==> config.mk <==
export PLATFORM = asap7
export DESIGN_NAME = regfile_writeback_flat
export DESIGN_NICKNAME = d
export VERILOG_FILES = /design/src/rtl/regfile_writeback_if.sv /design/src/rtl/regfile_writeback.sv /design/src/flat_wrapper.sv
export SDC_FILE = /design/constraint.sdc
export NUM_CORES = 1
export LEC_CHECK = 0
export ABC_AREA = 1
export BUFFER_PORTS_ARGS = -buffer_cell BUFx4_ASAP7_75t_R
export CAP_MARGIN = 30
export CORE_ASPECT_RATIO = 0.8
export CORE_UTILIZATION = 60
export CORNER = TC
export DETAILED_ROUTE_END_ITERATION = 10
export GPL_TIMING_DRIVEN = 0
export PLACE_DENSITY = 0.83
export SETUP_SLACK_MARGIN = 40.0
export SLEW_MARGIN = 40
export SYNTH_ARGS = -nofsm -noshare
export SYNTH_HDL_FRONTEND = slang
export SYNTH_SLANG_ARGS = --single-unit
export TNS_END_PERCENT = 20
==> constraint.sdc <==
# times in ps, capacitances in fF
create_clock -name clk -period 330 [get_ports clk]
set_input_delay 0 -clock clk [delete_from_list [all_inputs] [get_ports clk]]
set_output_delay 0 -clock clk [all_outputs]
set_load 1 [all_outputs]
==> src/rtl/regfile_writeback_if.sv <==
// MEM-to-WB bus: the retiring instruction's control, destination and both candidate results.
interface regfile_writeback_if;
    logic        mem_valid;
    logic        mem_regwrite;
    logic        mem_memtoreg;
    logic [4:0]  mem_rd;
    logic [31:0] mem_aluout;
    logic [31:0] mem_readdata;

    modport master (
        output mem_valid, mem_regwrite, mem_memtoreg, mem_rd, mem_aluout, mem_readdata
    );
    modport slave (
        input  mem_valid, mem_regwrite, mem_memtoreg, mem_rd, mem_aluout, mem_readdata
    );
endinterface

==> src/rtl/regfile_writeback.sv <==
// WB pipeline register with a write-once register-file port and a 2-bit-per-GPR pending-write scoreboard.
// MEM -> write port is 1 cycle; stall holds the entry, flush kills it and clears the scoreboard.
module regfile_writeback (
    input  logic                clk,
    input  logic                reset,
    regfile_writeback_if.slave  mem,
    input  logic                stall,
    input  logic                flush,
    input  logic                issue_valid,
    input  logic [4:0]          issue_rd,
    input  logic [4:0]          rs,
    input  logic [4:0]          rt,
    output logic [4:0]          rd,
    output logic [31:0]         writedata,
    output logic                regwrite,
    output logic                hazard_rs,
    output logic                hazard_rt,
    output logic                sb_overflow
);

    typedef struct packed {
        logic        valid;
        logic        regwrite;
        logic        memtoreg;
        logic [4:0]  rd;
        logic [31:0] aluout;
        logic [31:0] readdata;
    } wb_t;

    wb_t         wb;
    logic        wb_done;
    logic [1:0]  cnt [32];
    logic [31:1] inc_vec;
    logic [31:1] dec_vec;

    always_ff @(posedge clk or negedge reset) begin
        if (!reset) begin
            wb      <= '0;
            wb_done <= 1'b0;
        end else if (flush) begin
            wb.valid <= 1'b0;
            wb_done  <= 1'b0;
        end else if (!stall) begin
            wb.valid    <= mem.mem_valid;
            wb.regwrite <= mem.mem_regwrite;
            wb.memtoreg <= mem.mem_memtoreg;
            wb.rd       <= mem.mem_rd;
            wb.aluout   <= mem.mem_aluout;
            wb.readdata <= mem.mem_readdata;
            wb_done     <= 1'b0;
        end else if (regwrite) begin
            // a held entry must not rewrite the register file on later stalled cycles
            wb_done <= 1'b1;
        end
    end

    assign rd        = wb.rd;
    assign writedata = wb.memtoreg ? wb.readdata : wb.aluout;
    assign regwrite  = wb.valid & wb.regwrite & (wb.rd != 5'd0) & ~wb_done;

    always_comb begin
        inc_vec = '0;
        dec_vec = '0;
        for (int i = 1; i < 32; i++) begin
            inc_vec[i] = issue_valid & (issue_rd == 5'(i));
            dec_vec[i] = regwrite & (wb.rd == 5'(i));
        end
    end

    always_ff @(posedge clk or negedge reset) begin
        if (!reset) begin
            for (int i = 0; i < 32; i++) cnt[i] <= 2'd0;
            sb_overflow <= 1'b0;
        end else if (flush) begin
            for (int i = 0; i < 32; i++) cnt[i] <= 2'd0;
        end else begin
            // issue and retire of the same index cancel; counters saturate at both ends
            for (int i = 1; i < 32; i++) begin
                if (inc_vec[i] && !dec_vec[i]) begin
                    if (cnt[i] == 2'd3) sb_overflow <= 1'b1;
                    else                cnt[i] <= cnt[i] + 2'd1;
                end else if (dec_vec[i] && !inc_vec[i] && cnt[i] != 2'd0) begin
                    cnt[i] <= cnt[i] - 2'd1;
                end
            end
        end
    end

    assign hazard_rs = (rs != 5'd0) & (cnt[rs] != 2'd0);
    assign hazard_rt = (rt != 5'd0) & (cnt[rt] != 2'd0);

endmodule

==> src/flat_wrapper.sv <==
// flat-port wrapper written by rule: the top's interface ports become plain ports
module regfile_writeback_flat 
  (clk, reset, stall, flush, issue_valid, issue_rd, rs, rt, rd, writedata, regwrite, hazard_rs, hazard_rt, sb_overflow, mem_mem_valid, mem_mem_regwrite, mem_mem_memtoreg, mem_mem_rd, mem_mem_aluout, mem_mem_readdata);
  regfile_writeback_if mem_i ();
  input  logic clk;
  input  logic reset;
  input  logic stall;
  input  logic flush;
  input  logic issue_valid;
  input  logic [4:0] issue_rd;
  input  logic [4:0] rs;
  input  logic [4:0] rt;
  output logic [4:0] rd;
  output logic [31:0] writedata;
  output logic regwrite;
  output logic hazard_rs;
  output logic hazard_rt;
  output logic sb_overflow;
  input wire logic [$bits(mem_i.mem_valid)-1:0] mem_mem_valid;
  input wire logic [$bits(mem_i.mem_regwrite)-1:0] mem_mem_regwrite;
  input wire logic [$bits(mem_i.mem_memtoreg)-1:0] mem_mem_memtoreg;
  input wire logic [$bits(mem_i.mem_rd)-1:0] mem_mem_rd;
  input wire logic [$bits(mem_i.mem_aluout)-1:0] mem_mem_aluout;
  input wire logic [$bits(mem_i.mem_readdata)-1:0] mem_mem_readdata;
  assign mem_i.mem_valid = mem_mem_valid;
  assign mem_i.mem_regwrite = mem_mem_regwrite;
  assign mem_i.mem_memtoreg = mem_mem_memtoreg;
  assign mem_i.mem_rd = mem_mem_rd;
  assign mem_i.mem_aluout = mem_mem_aluout;
  assign mem_i.mem_readdata = mem_mem_readdata;
  regfile_writeback u_core (.clk(clk), .reset(reset), .mem(mem_i), .stall(stall), .flush(flush), .issue_valid(issue_valid), .issue_rd(issue_rd), .rs(rs), .rt(rt), .rd(rd), .writedata(writedata), .regwrite(regwrite), .hazard_rs(hazard_rs), .hazard_rt(hazard_rt), .sb_overflow(sb_overflow));
endmodule
### After elaboration in Yosys (flattened, before gate mapping)

Cells that the tools add are included.

* flip-flop bits (word level): 136
* bits of input ports: 92
* logic and storage cells: 730

* add/subtract/negate cells: 62
* $lt $le $gt $ge: 2
* eq/ne operators: 126
* multiplexer cells: 175
* bitwise gates (word level): 72
* reduce and logical (&&, ||, !) cells: 254

Operators by type and width (number)
* 2-bit two-way mux: 97
* 5-bit equality test, second input constant: 32
* 1-bit logical AND: 93
* 3-bit != test, second input constant: 31
* 3-bit nonzero test: 31
* 5-bit by 4-bit equality test with 1-bit output, second input constant: 16
* 1-bit two-way mux: 73
* 72-bit two-way mux: 1
* 1-bit bitwise AND: 67
* 2-bit nonzero test: 33
* 2-bit AND reduction: 32
* 2-bit by 1-bit adder with 2-bit output, second input constant: 31
* 2-bit equality test, second input constant: 31
* 1-bit zero test: 62
* 62-bit two-way mux: 1
* 2-bit by 1-bit subtractor with 2-bit output, second input constant: 31
* 5-bit by 3-bit equality test with 1-bit output, second input constant: 8
* 32-bit two-way mux: 1
* 2-bit binary-select mux with 5-bit select: 2
* 5-bit by 2-bit equality test with 1-bit output, second input constant: 4
* 5-bit nonzero test: 3
* 6-bit greater-or-equal comparator, second input constant: 2
* 5-bit NOT with 6-bit output: 2
* 5-bit by 1-bit equality test with 1-bit output, second input constant: 2
* 3 further kinds: 5

### Longest topological paths before layout

Gate-level depths: netlist of run 1.

* word-level depth: 74
* gate-level depth with buffers: 13

### Least setup slack after synthesis of run 1

No wires, ideal clock.

* path kind: flip-flop to flip-flop
* from: reg, netlist name u_core.rd[4]
* to: reg u_core.sb_overflow
* library setup time: 22.1 ps
* arrival: 282.7 ps
* required time: 307.9 ps
* slack: 25.2 ps
* stages on the path, launching flop included: 11
* period minus slack after synthesis: 304.8 ps
* cells stage by stage: DFFASRHQNx1 INVx1 BUFx3 NOR3x1 AOI21x1 NAND2x1 NAND2x1 NOR2x1 NAND2x1 NOR2x1 AOI21x1

* longest elaborated chain between the ends: 74

RTL lines
* 5-bit nonzero test: line regfile_writeback.sv:59 `assign regwrite = wb.valid & wb.regwrite & (wb.rd != 5'd0) & ~wb_done;`
* 1-bit bitwise AND (2 in a row): line regfile_writeback.sv:59
* 1-bit bitwise AND: line regfile_writeback.sv:66 `dec_vec[i] = regwrite & (wb.rd == 5'(i));`
* 1-bit zero test: line regfile_writeback.sv:79 `if (inc_vec[i] && !dec_vec[i]) begin`
* 1-bit logical AND: line regfile_writeback.sv:79
* 1-bit two-way mux: line regfile_writeback.sv:79
* 1-bit two-way mux: line regfile_writeback.sv:80 `if (cnt[i] == 2'd3) sb_overflow <= 1'b1;`
* 1-bit two-way mux: line regfile_writeback.sv:79
* [57 not listed]
* 1-bit two-way mux: line regfile_writeback.sv:80
* 1-bit two-way mux: line regfile_writeback.sv:79
* 1-bit two-way mux: line regfile_writeback.sv:80
* 1-bit two-way mux: line regfile_writeback.sv:79
* 1-bit two-way mux: line regfile_writeback.sv:80
* 1-bit two-way mux: line regfile_writeback.sv:79
* 1-bit two-way mux: line regfile_writeback.sv:80
* 1-bit two-way mux *: line regfile_writeback.sv:79
* end signal: assignment: line regfile_writeback.sv:73 `sb_overflow <= 1'b0;`
* end signal: assignment: line regfile_writeback.sv:80
* end: declaration: line regfile_writeback.sv:18 `output logic sb_overflow`

Every way passes the cells marked *; elsewhere a longest branch is shown, timed or not. The select of a mux whose other input is x is not followed.
A chain may end at the register's enable or synchronous reset.

### Worst setup path in the final report of run 1

* from: reg, netlist name u_core.rd[3]
* to: reg u_core.sb_overflow

* longest elaborated chain between the ends: 74

RTL lines (line)
* 5-bit nonzero test: regfile_writeback.sv:59
* 1-bit bitwise AND (2 in a row): regfile_writeback.sv:59
* 1-bit bitwise AND: regfile_writeback.sv:66
* 1-bit zero test: regfile_writeback.sv:79
* 1-bit logical AND: regfile_writeback.sv:79
* 1-bit two-way mux: regfile_writeback.sv:79
* 1-bit two-way mux: regfile_writeback.sv:80
* 1-bit two-way mux: regfile_writeback.sv:79
* [57 not listed]
* 1-bit two-way mux: regfile_writeback.sv:80
* 1-bit two-way mux: regfile_writeback.sv:79
* 1-bit two-way mux: regfile_writeback.sv:80
* 1-bit two-way mux: regfile_writeback.sv:79
* 1-bit two-way mux: regfile_writeback.sv:80
* 1-bit two-way mux: regfile_writeback.sv:79
* 1-bit two-way mux: regfile_writeback.sv:80
* 1-bit two-way mux *: regfile_writeback.sv:79

Marked as above.

==> results of run 1 <==
repair_timing:
action / CTS / global route
gates cloned: 0 / 1
setup endpoints to repair: 75 / 92
gates resized for setup: 30 / 48
setup buffers: 74 / 19
pin swaps: 45 / 74
hold endpoints to repair: 221 / 0
hold buffers: 297 / 0
path summary, 6_finish.rpt:
path	start	endpoint	slack [ps]	depth (start not counted)
max	u_core.rd[3]	u_core.sb_overflow	-17	12
min	reset	u_core.wb[43]	0.7	5
max reg2reg	u_core.rd[3]	u_core.sb_overflow	-17	12
min reg2reg	u_core.cnt[61]	u_core.cnt[61]	72	2
max in group asynchronous	reset	u_core.wb[29]	195	6
min in group clk	issue_rd[0]	u_core.cnt[1]	2	7
synth_stat cells (3+ instances only):
cell,instances,area share [%]
AOI211x1,6,0.73
NAND2x1,133,8.0
INVx2,3,0.12
INVx1,130,3.9
OAI21x1,23,1.9
NAND3x1,32,3.5
AOI21x1,45,3.6
BUFx4f,4,0.32
NOR2x2,4,0.40
AOI221x1,4,0.56
OA21x2,50,3.5
DFFASRHQNx1,136,36
BUFx2,39,2.0
AND2x2,74,4.5
AO22x1,12,1.1
NOR2x1,201,12
AND3x1,25,1.5
OR3x1,31,1.9
XOR2x2,4,0.44
AO21x1,152,9.2
OA211x2,9,0.73
NAND2x2,6,0.61
AND4x1,6,0.42
NOR3x1,14,1.6
worst max-delay path: stages (launching register included):
cell         delay [ps]
DFFASRHQNx1          70
BUFx6f               29
BUFx6f               20
BUFx3                21
NAND2x2              23
NOR3x1               30
AOI21x1              25
NAND2x1              21
NAND2x1              20
NOR2x1               16
NAND2x1              18
NOR2x1               15
AOI21x1              12
logic make-up after synthesis:
logic type / after synthesis / synth area share (%)
AND/OR/NAND/NOR: 531 / 35.0
AO/OA/AOI/OAI: 306 / 21.8
buffers and inverters: 184 / 7.13
flip-flops: 136 / 35.7
XOR/XNOR: 4 / 0.444
other: 1 / 0.0303
routing by layer:
layer  track usage, %  vias to the layer above
M1                  -                     4994
M2               39.1                     7592
M3               42.5                     1921
M4               7.00                      334
M5               7.85                       12
M6                  0                        4
M7                  0                        -
state kept, by name, indices dropped and copies added (netlist names):
signal	count
u_core.cnt	62
u_core.wb	67
u_core.rd	5
u_core.sb_overflow	1
u_core.wb_done	1
power by group through the flow:
stage	Clock, mW	Sequential [mW]	Combinational, mW
global route	0.508	0.436	0.563
detailed placement	0	0.442	0.385
floorplan	0	0.437	0.261
CTS	0.485	0.430	0.504
finish	0.500	0.435	0.552
global placement	0	0.441	0.377
cell type report:
cell class                      count  share of cell area (%)
Tie cell                          136                    2.89
Buffer                             49                    2.34
Timing Repair Buffer              523                    21.9
Multi-Input combinational cell    841                    40.9
Clock buffer                       22                    2.04
Clock inverter                      8                   0.376
Sequential cell                   136                    25.1
Tap cell                          102                    1.45
Inverter                          135                    3.09
stage by stage:
stage / cells / cell area, sq um / total power, mW
final: 1952 / 206 / 1.49
after global routing: 1952 / 206 / 1.51
after CTS: 1932 / 202 / 1.42
after detailed placement: 1531 / 168 / 0.826
after global placement: 1529 / 167 / 0.819
after floorplan: 1297 / 151 / 0.699
==> results.json, run 1 <==
{
  "status": "finished, violations left",
  "violations": "negative setup slack",
  "ys_types": 36,
  "htreeDepth": 4,
  "ir_drop_uv": 3870,
  "worstMarginPinSlew_ps": 159,
  "final_util_pct": 86.4,
  "cp_max_fo": 5,
  "cts.sinks": 136,
  "clk_latency_ps": 90,
  "fin_ws_ps": -17.2,
  "place_congestion": 0.619,
  "syn_area_sq_um": 145,
  "grt_pass1_vias": 13500,
  "p_clk_share_pct": 33.6,
  "netSwitchingPower_mw": 0.540,
  "area_delta_synth_final_pct": 42.2,
  "drtPass1Iterations": 4,
  "die-height_um": 15.9,
  "dr.first_iter.drc_count": 422,
  "seq_area_sq_um": 51.6,
  "yosys_warnings": 1,
  "dr_wl_m3_um": 2700,
  "yosysSeqAreaShare_pct": 35.7,
  "ys.flop_type": "DFFASRHQNx1",
  "hold_class": "in2async",
  "drc": 0,
  "clk_pin_slew_ps": 17,
  "n_antenna_cell": 0,
  "cts_root_buf": "BUFx4",
  "final_common_cell": "BUFx2",
  "clk_path_buf_depth": 2,
  "critPathKind": "reg2reg",
  "p_int_mw": 0.948,
  "port_buffers": 130,
  "drive_above_1_share_pct": 42.5,
  "cp.arrival_ps": 416,
  "end_kind": "flop",
  "finalSetupTns_ps": -72.0,
  "clock_skew_ps": 8.48,
  "coreArea_sq_um": 238,
  "routed.top_layer": "M7",
  "grt_use_total_pct": 19.7,
  "hold_viol": 0,
  "max_clock_freq_mhz": 2880,
  "cts_tree": "done",
  "maxSlewViolCount": 0,
  "avgRoutedWirePerCell_um": 2.71,
  "numCtsBuffers": 17,
  "die-area_sq_um": 307,
  "dieWidth_um": 19.4,
  "synthCells": 1162,
  "p_leak_nw": 171,
  "multi_input_area_sq_um": 84.0,
  "post-place-ws_ps": -5.09,
  "initial_utilization_pct": 60.8,
  "final_nets": 1931,
  "setup_viol": 11,
  "fin_crit_ps": 347,
  "place_hpwl_um": 2590,
  "comb_power_share_pct": 37.1,
  "slew_headroom_pct": 50.2,
  "swShare_pct": 36.3,
  "grt_overflow_total": 0,
  "critPathLaunchType": "flop",
  "rows": 51,
  "synthArstFlopShare_pct": 100,
  "ios": 133,
  "totalWireLength_um": 5290,
  "m4_length_um": 907,
  "cap_violations": 0,
  "seqPwrFrac_pct": 29.3,
  "avgSynthCellArea_sq_um": 0.124,
  "grt_max_degree": 67,
  "crit_required_ps": 398,
  "rsz0062_at_grt": "yes",
  "worst_hold_slack_ps": 0.732,
  "drtAntennaViolNets": 0,
  "grt_first_pass_wirelength_um": 7320,
  "final_cell_mix": "330 x BUFx2, 197 x NOR2x1, 152 x AO21x1, 136 x DFFASRHQNx1, 136 x TIEHIx1",
  "ys_ff_latch": 136,
  "vias": 14900,
  "power.density_nw_per_um2": 7240,
  "num-fill-cells": 844,
  "drt-m2-wl_um": 1330,
  "timing.final.crit_share_pct": 105,
  "vias_per_cell": 7.61
}
Note: power is estimated with default switching activity, not from simulation.
==> run 2: changes to the inputs <==
Settings changed: CORE_UTILIZATION 60 to 64, PLACE_DENSITY 0.83 to 0.88.
Clock period 330 ps to 428 ps, I/O delays scaled along.
==> run 2 against run 1 <==
Compared with the run above:
- the flow now finishes without violations
- clock power fell by 21%
- routed wire length fell by 3.4%
- global-route usage rose by 1.6 points
- total power fell by 25%
- critical path type unchanged
- largest cell class unchanged
- largest power group is now the clock network
- highest routed layer unchanged
==> results.json, run 2 (synthesized netlist as in run 1, its figures left out) <==
{
  "cp_cell_sequence": "INVx1 > BUFx3 > NOR3x1 > AOI21x1 > NAND2x1 > NAND2x1 > NOR2x1 > NAND2x1 > NOR2x1 > AOI21x1",
  "drtAntennaViolNets": 0,
  "slowest_delay_ps": 88,
  "critPathBufInv": 2,
  "place_congestion": 0.625,
  "port_buffers": 130,
  "dr_wl_m3_um": 2550,
  "clock_skew_ps": 7.75,
  "die-height_um": 15.4,
  "crit_family": "simple AND/OR/NAND/NOR gates",
  "fin_ws_ps": 49.8,
  "finalSetupTns_ps": 0,
  "post-place-ws_ps": 82.1,
  "maxSlewViolCount": 0,
  "cp-startpoint": "u_core.rd[4]",
  "clk_latency_ps": 89,
  "final_common_cell": "BUFx2",
  "rsz0062_at_grt": "no",
  "vias_per_cell": 7.82,
  "hold_viol": 0,
  "fin_crit_ps": 378,
  "postCtsSetupRepairBufs": 0,
  "grt_first_pass_wirelength_um": 7520,
  "m4_length_um": 899,
  "ios": 133,
  "die-area_sq_um": 290,
  "initial_utilization_pct": 65.3,
  "cts_resized": 0,
  "cap_violations": 0,
  "totalWireLength_um": 5100,
  "area_delta_synth_final_pct": 35.1,
  "dieWidth_um": 18.8,
  "n_antenna_cell": 0,
  "cts_tree": "done",
  "p_leak_nw": 150,
  "final_util_pct": 88.2,
  "drc": 0,
  "timing.final.crit_share_pct": 88.4,
  "max_clock_freq_mhz": 2640,
  "largest_register": "u_core.wb",
  "numCtsBuffers": 17,
  "grt_max_degree": 53,
  "coreArea_sq_um": 221,
  "critical_path.most_common_cell": "NAND2x1",
  "cts_root_buf": "BUFx4",
  "grt_overflow_total": 0,
  "grt_pass1_vias": 13400,
  "grt_use_total_pct": 21.4,
  "slew_headroom_pct": 57.8,
  "final_cell_mix": "343 x BUFx2, 201 x NOR2x1, 152 x AO21x1, 136 x DFFASRHQNx1, 136 x TIEHIx1",
  "final_nets": 1842,
  "hp-start": "mem_mem_aluout[30]",
  "cp_max_fo": 10,
  "status": "completed",
  "vias": 14600,
  "largestRegisters": "u_core.wb (67), u_core.cnt (62), u_core.rd (5)",
  "end_kind": "flop",
  "ir_drop_uv": 3580,
  "slowest_stage": "DFFASRHQNx1",
  "crit_required_ps": 496,
  "place_hpwl_um": 2630,
  "p_total_mw": 1.12,
  "avgRoutedWirePerCell_um": 2.74,
  "r2r-start": "u_core.rd[4]",
  "drt-m2-wl_um": 1210,
  "setup_viol": 0,
  "worstMarginPinSlew_ps": 135,
  "cp.arrival_ps": 446,
  "critPathKind": "reg2reg",
  "clk_pin_slew_ps": 19,
  "cts.sinks": 136,
  "num-fill-cells": 665,
  "htreeDepth": 4,
  "drive_above_1_share_pct": 38.1,
  "power.density_nw_per_um2": 5710,
  "drtPass1Iterations": 6,
  "hold_class": "in2reg",
  "clk_path_buf_depth": 2,
  "rows": 49,
  "dr.first_iter.drc_count": 338,
  "critPathLaunchType": "flop",
  "largest_reg_flops": 67
}
## run 2: layer usage
layer,GRT usage (%),vias up,part of all wire (%)
M7,0.483,-,0.29
M6,0,6,0.27
M4,8.31,449,18
M3,45.0,1949,50
M1,-,4819,-
M2,40.7,7318,24
M5,10.3,21,8.2
## run 2: per-stage QoR
step / cell area, sq um / instances / hold slack (ps)
6_report: 195 / 1861 / 6.00
5_1_grt: 195 / 1861 / 5.67
4_1_cts: 195 / 1860 / 0.642
3_5_place_dp: 168 / 1528 / -1.03
3_3_place_gp: 167 / 1525 / 32.2
2_1_floorplan: 150 / 1297 / -21.2
## run 2: worst reg2reg max path: cells and delay by family (launching register included)
kind | cells | stage delay, ps
simple gates | 6 | 132
compound gates | 2 | 41
buf+inv | 2 | 98
flops | 1 | 88
## run 2: report_power, final
group          internal [mW]  leakage (nW)  total, mW  switching, mW
registers              0.304          21.7      0.340         0.0359
logic                  0.190           121      0.383          0.193
clock network          0.204          7.10      0.393          0.189
total                  0.697           150       1.12          0.418
## run 2: final timing paths
kind,to,cells after the start,slack (ps)
max in group asynchronous,u_core.wb[6],8,280
min,u_core.wb[62],6,6
max,u_core.sb_overflow,10,50
max reg2reg,u_core.sb_overflow,10,50
min reg2reg,u_core.cnt[61],1,66
min in group asynchronous,u_core.cnt[39],6,7
## run 2: timing repair
item,4_1_cts,5_1_grt
hold buffers,300,1
endpoints found under the hold margin,221,1
endpoints found under the setup margin,0,0
## run 2: cell type report
class	count	area, sq um	area share (%)
plain buffers	49	4.30	2.20
clock buffers	22	3.99	2.05
clock inverters	10	1.65	0.844
inverters	135	6.01	3.08
multi-input cells	841	82.7	42.3
flip-flops and latches	136	51.6	26.4
well taps	98	2.86	1.46
tie cells	136	5.95	3.05
repair buffers	434	36.3	18.6
==> run 3: changes to the inputs <==
Settings changed: CTS_BUF_LIST set to BUFx16f_ASAP7_75t_R, SLEW_MARGIN 40 to not set.
==> run 3 against run 2 <==
Compared with the run above:
- the run now ends with negative hold slack unresolved
- core utilization down 3.1 points
- clock skew grew 1.0 ps
- non-clock buffer count fell by 121
- routed wire length is 17% lower
- largest cell class unchanged
==> results.json, run 3 (synthesized netlist as in run 1, its figures left out) <==
{
  "slew_headroom_pct": 39.6,
  "p_total_mw": 1.18,
  "totalWireLength_um": 4220,
  "n_antenna_cell": 0,
  "ir_drop_uv": 5460,
  "ios": 133,
  "hold_class": "in2reg",
  "max_clock_freq_mhz": 2710,
  "seqPwrFrac_pct": 28.8,
  "power.density_nw_per_um2": 6260,
  "place_hpwl_um": 2590,
  "drive_above_1_share_pct": 33.5,
  "p_leak_nw": 144,
  "clock_skew_ps": 8.76,
  "swShare_pct": 35.4,
  "drtAntennaViolNets": 0,
  "hold_viol": 1,
  "coreArea_sq_um": 221,
  "maxSlewViolCount": 0,
  "drtPass1Iterations": 4,
  "cts_resized": 0,
  "rows": 49,
  "cp.arrival_ps": 410,
  "fin_area_sq_um": 188,
  "clk_path_buf_depth": 2,
  "setup_viol": 0,
  "final_nets": 1721,
  "timing.final.crit_share_pct": 86.3,
  "avgRoutedWirePerCell_um": 2.42,
  "rsz0062_at_grt": "no",
  "dieWidth_um": 18.8,
  "largest_register": "u_core.wb",
  "largest_reg_flops": 67,
  "fin_crit_ps": 369,
  "place_congestion": 0.625,
  "violations": "negative hold slack",
  "clk_latency_ps": 66,
  "initial_utilization_pct": 65.3,
  "dr.first_iter.drc_count": 270,
  "clk_pin_slew_ps": 15,
  "worstMarginPinSlew_ps": 193,
  "cp_max_fo": 10,
  "end_kind": "flop",
  "comb_power_share_pct": 28.9,
  "crit_required_ps": 469,
  "vias": 13000,
  "cap_violations": 0,
  "die-area_sq_um": 290,
  "critPathLaunchType": "flop",
  "r2r_cells": 10,
  "cts_root_buf": "BUFx16f",
  "status": "finished, violations left",
  "grt_pass1_vias": 11800,
  "whs_path_depth": 4,
  "finalSetupTns_ps": 0,
  "vias_per_cell": 7.47,
  "final_cell_mix": "220 x BUFx2, 201 x NOR2x1, 152 x AO21x1, 136 x DFFASRHQNx1, 136 x TIEHIx1",
  "cts.sinks": 136,
  "final_common_cell": "BUFx2",
  "grt_overflow_total": 0,
  "largestRegisters": "u_core.wb (67), u_core.cnt (62), u_core.rd (5)",
  "critPathKind": "reg2reg",
  "netSwitchingPower_mw": 0.417,
  "drc": 0,
  "die-height_um": 15.4,
  "p_clk_share_pct": 42.3,
  "p_int_mw": 0.761,
  "grt_first_pass_wirelength_um": 6340,
  "grt_use_total_pct": 17.7,
  "numCtsBuffers": 17,
  "area_delta_synth_final_pct": 30.3,
  "worst_hold_slack_ps": -0.0151,
  "cts_tree": "done",
  "htreeDepth": 4,
  "port_buffers": 130,
  "final_util_pct": 85.1,
  "placed_area_sq_um": 167,
  "grt_max_degree": 58
}
==> run 3: layout make-up <==
cell class                      count  area [sq um]
Buffer                             49          4.30
Clock buffer                       17          5.45
Clock inverter                     15          2.27
Fill cell                         856          33.1
Inverter                          135          6.01
Multi-Input combinational cell    841          82.7
Sequential cell                   136          51.6
Tap cell                           98          2.86
Tie cell                          136          5.95
Timing Repair Buffer              313          27.3
==> run 3: power groups by stage <==
stage               registers [mW]  logic, mW  clock network, mW
floorplan                    0.337      0.201                  0
global placement             0.340      0.289                  0
detailed placement           0.340      0.295                  0
CTS                          0.336      0.326              0.491
global route                 0.340      0.351              0.510
finish                       0.339      0.341              0.499
==> run 3: what timing repair did <==
| item | in CTS | in global routing |
|---|---|---|
| hold endpoints to repair | 111 | 14 |
| setup buffers | 0 | 0 |
| hold buffers | 167 | 14 |
==> run 3: per-layer routing <==
metal | wire (um) | track usage, % | up-vias | part of all wire, %
M7 | 0 | 0 | - | 0
M6 | 0 | 0 | 0 | 0
M5 | 213 | 5.82 | 0 | 5.0
M4 | 733 | 6.02 | 218 | 17
M3 | 2120 | 36.5 | 1452 | 50
M2 | 1150 | 38.3 | 6755 | 27
M1 | - | - | 4577 | -
==> run 3: path summary, 6_finish.rpt <==
check	start	end	slack, ps
max	u_core.rd[4]	u_core.sb_overflow	59
min	mem_mem_readdata[17]	u_core.wb[17]	-0.02
max reg2reg	u_core.rd[4]	u_core.sb_overflow	59
min reg2reg	u_core.cnt[55]	u_core.cnt[55]	62
max in group asynchronous	reset	u_core.cnt[12]	337
min in group asynchronous	reset	u_core.cnt[44]	2
==> run 3: through the flow <==
step,setup WS (ps),cells,hold WS [ps]
2_1_floorplan,123,1297,-21.2
3_3_place_gp,82.0,1525,32.2
3_5_place_dp,83.8,1527,22.0
4_1_cts,78.5,1726,0.144
5_1_grt,55.6,1740,0.0982
6_report,58.8,1740,-0.0151
==> run 3: worst max-delay path, stage by stage (launching register included) <==
cell         delay [ps]
DFFASRHQNx1          89
INVx1                47
BUFx3                48
NOR3x1               31
AOI21x1              25
NAND2x1              23
NAND2x1              20
NOR2x1               14
NAND2x1              16
NOR2x1               14
AOI21x1              12
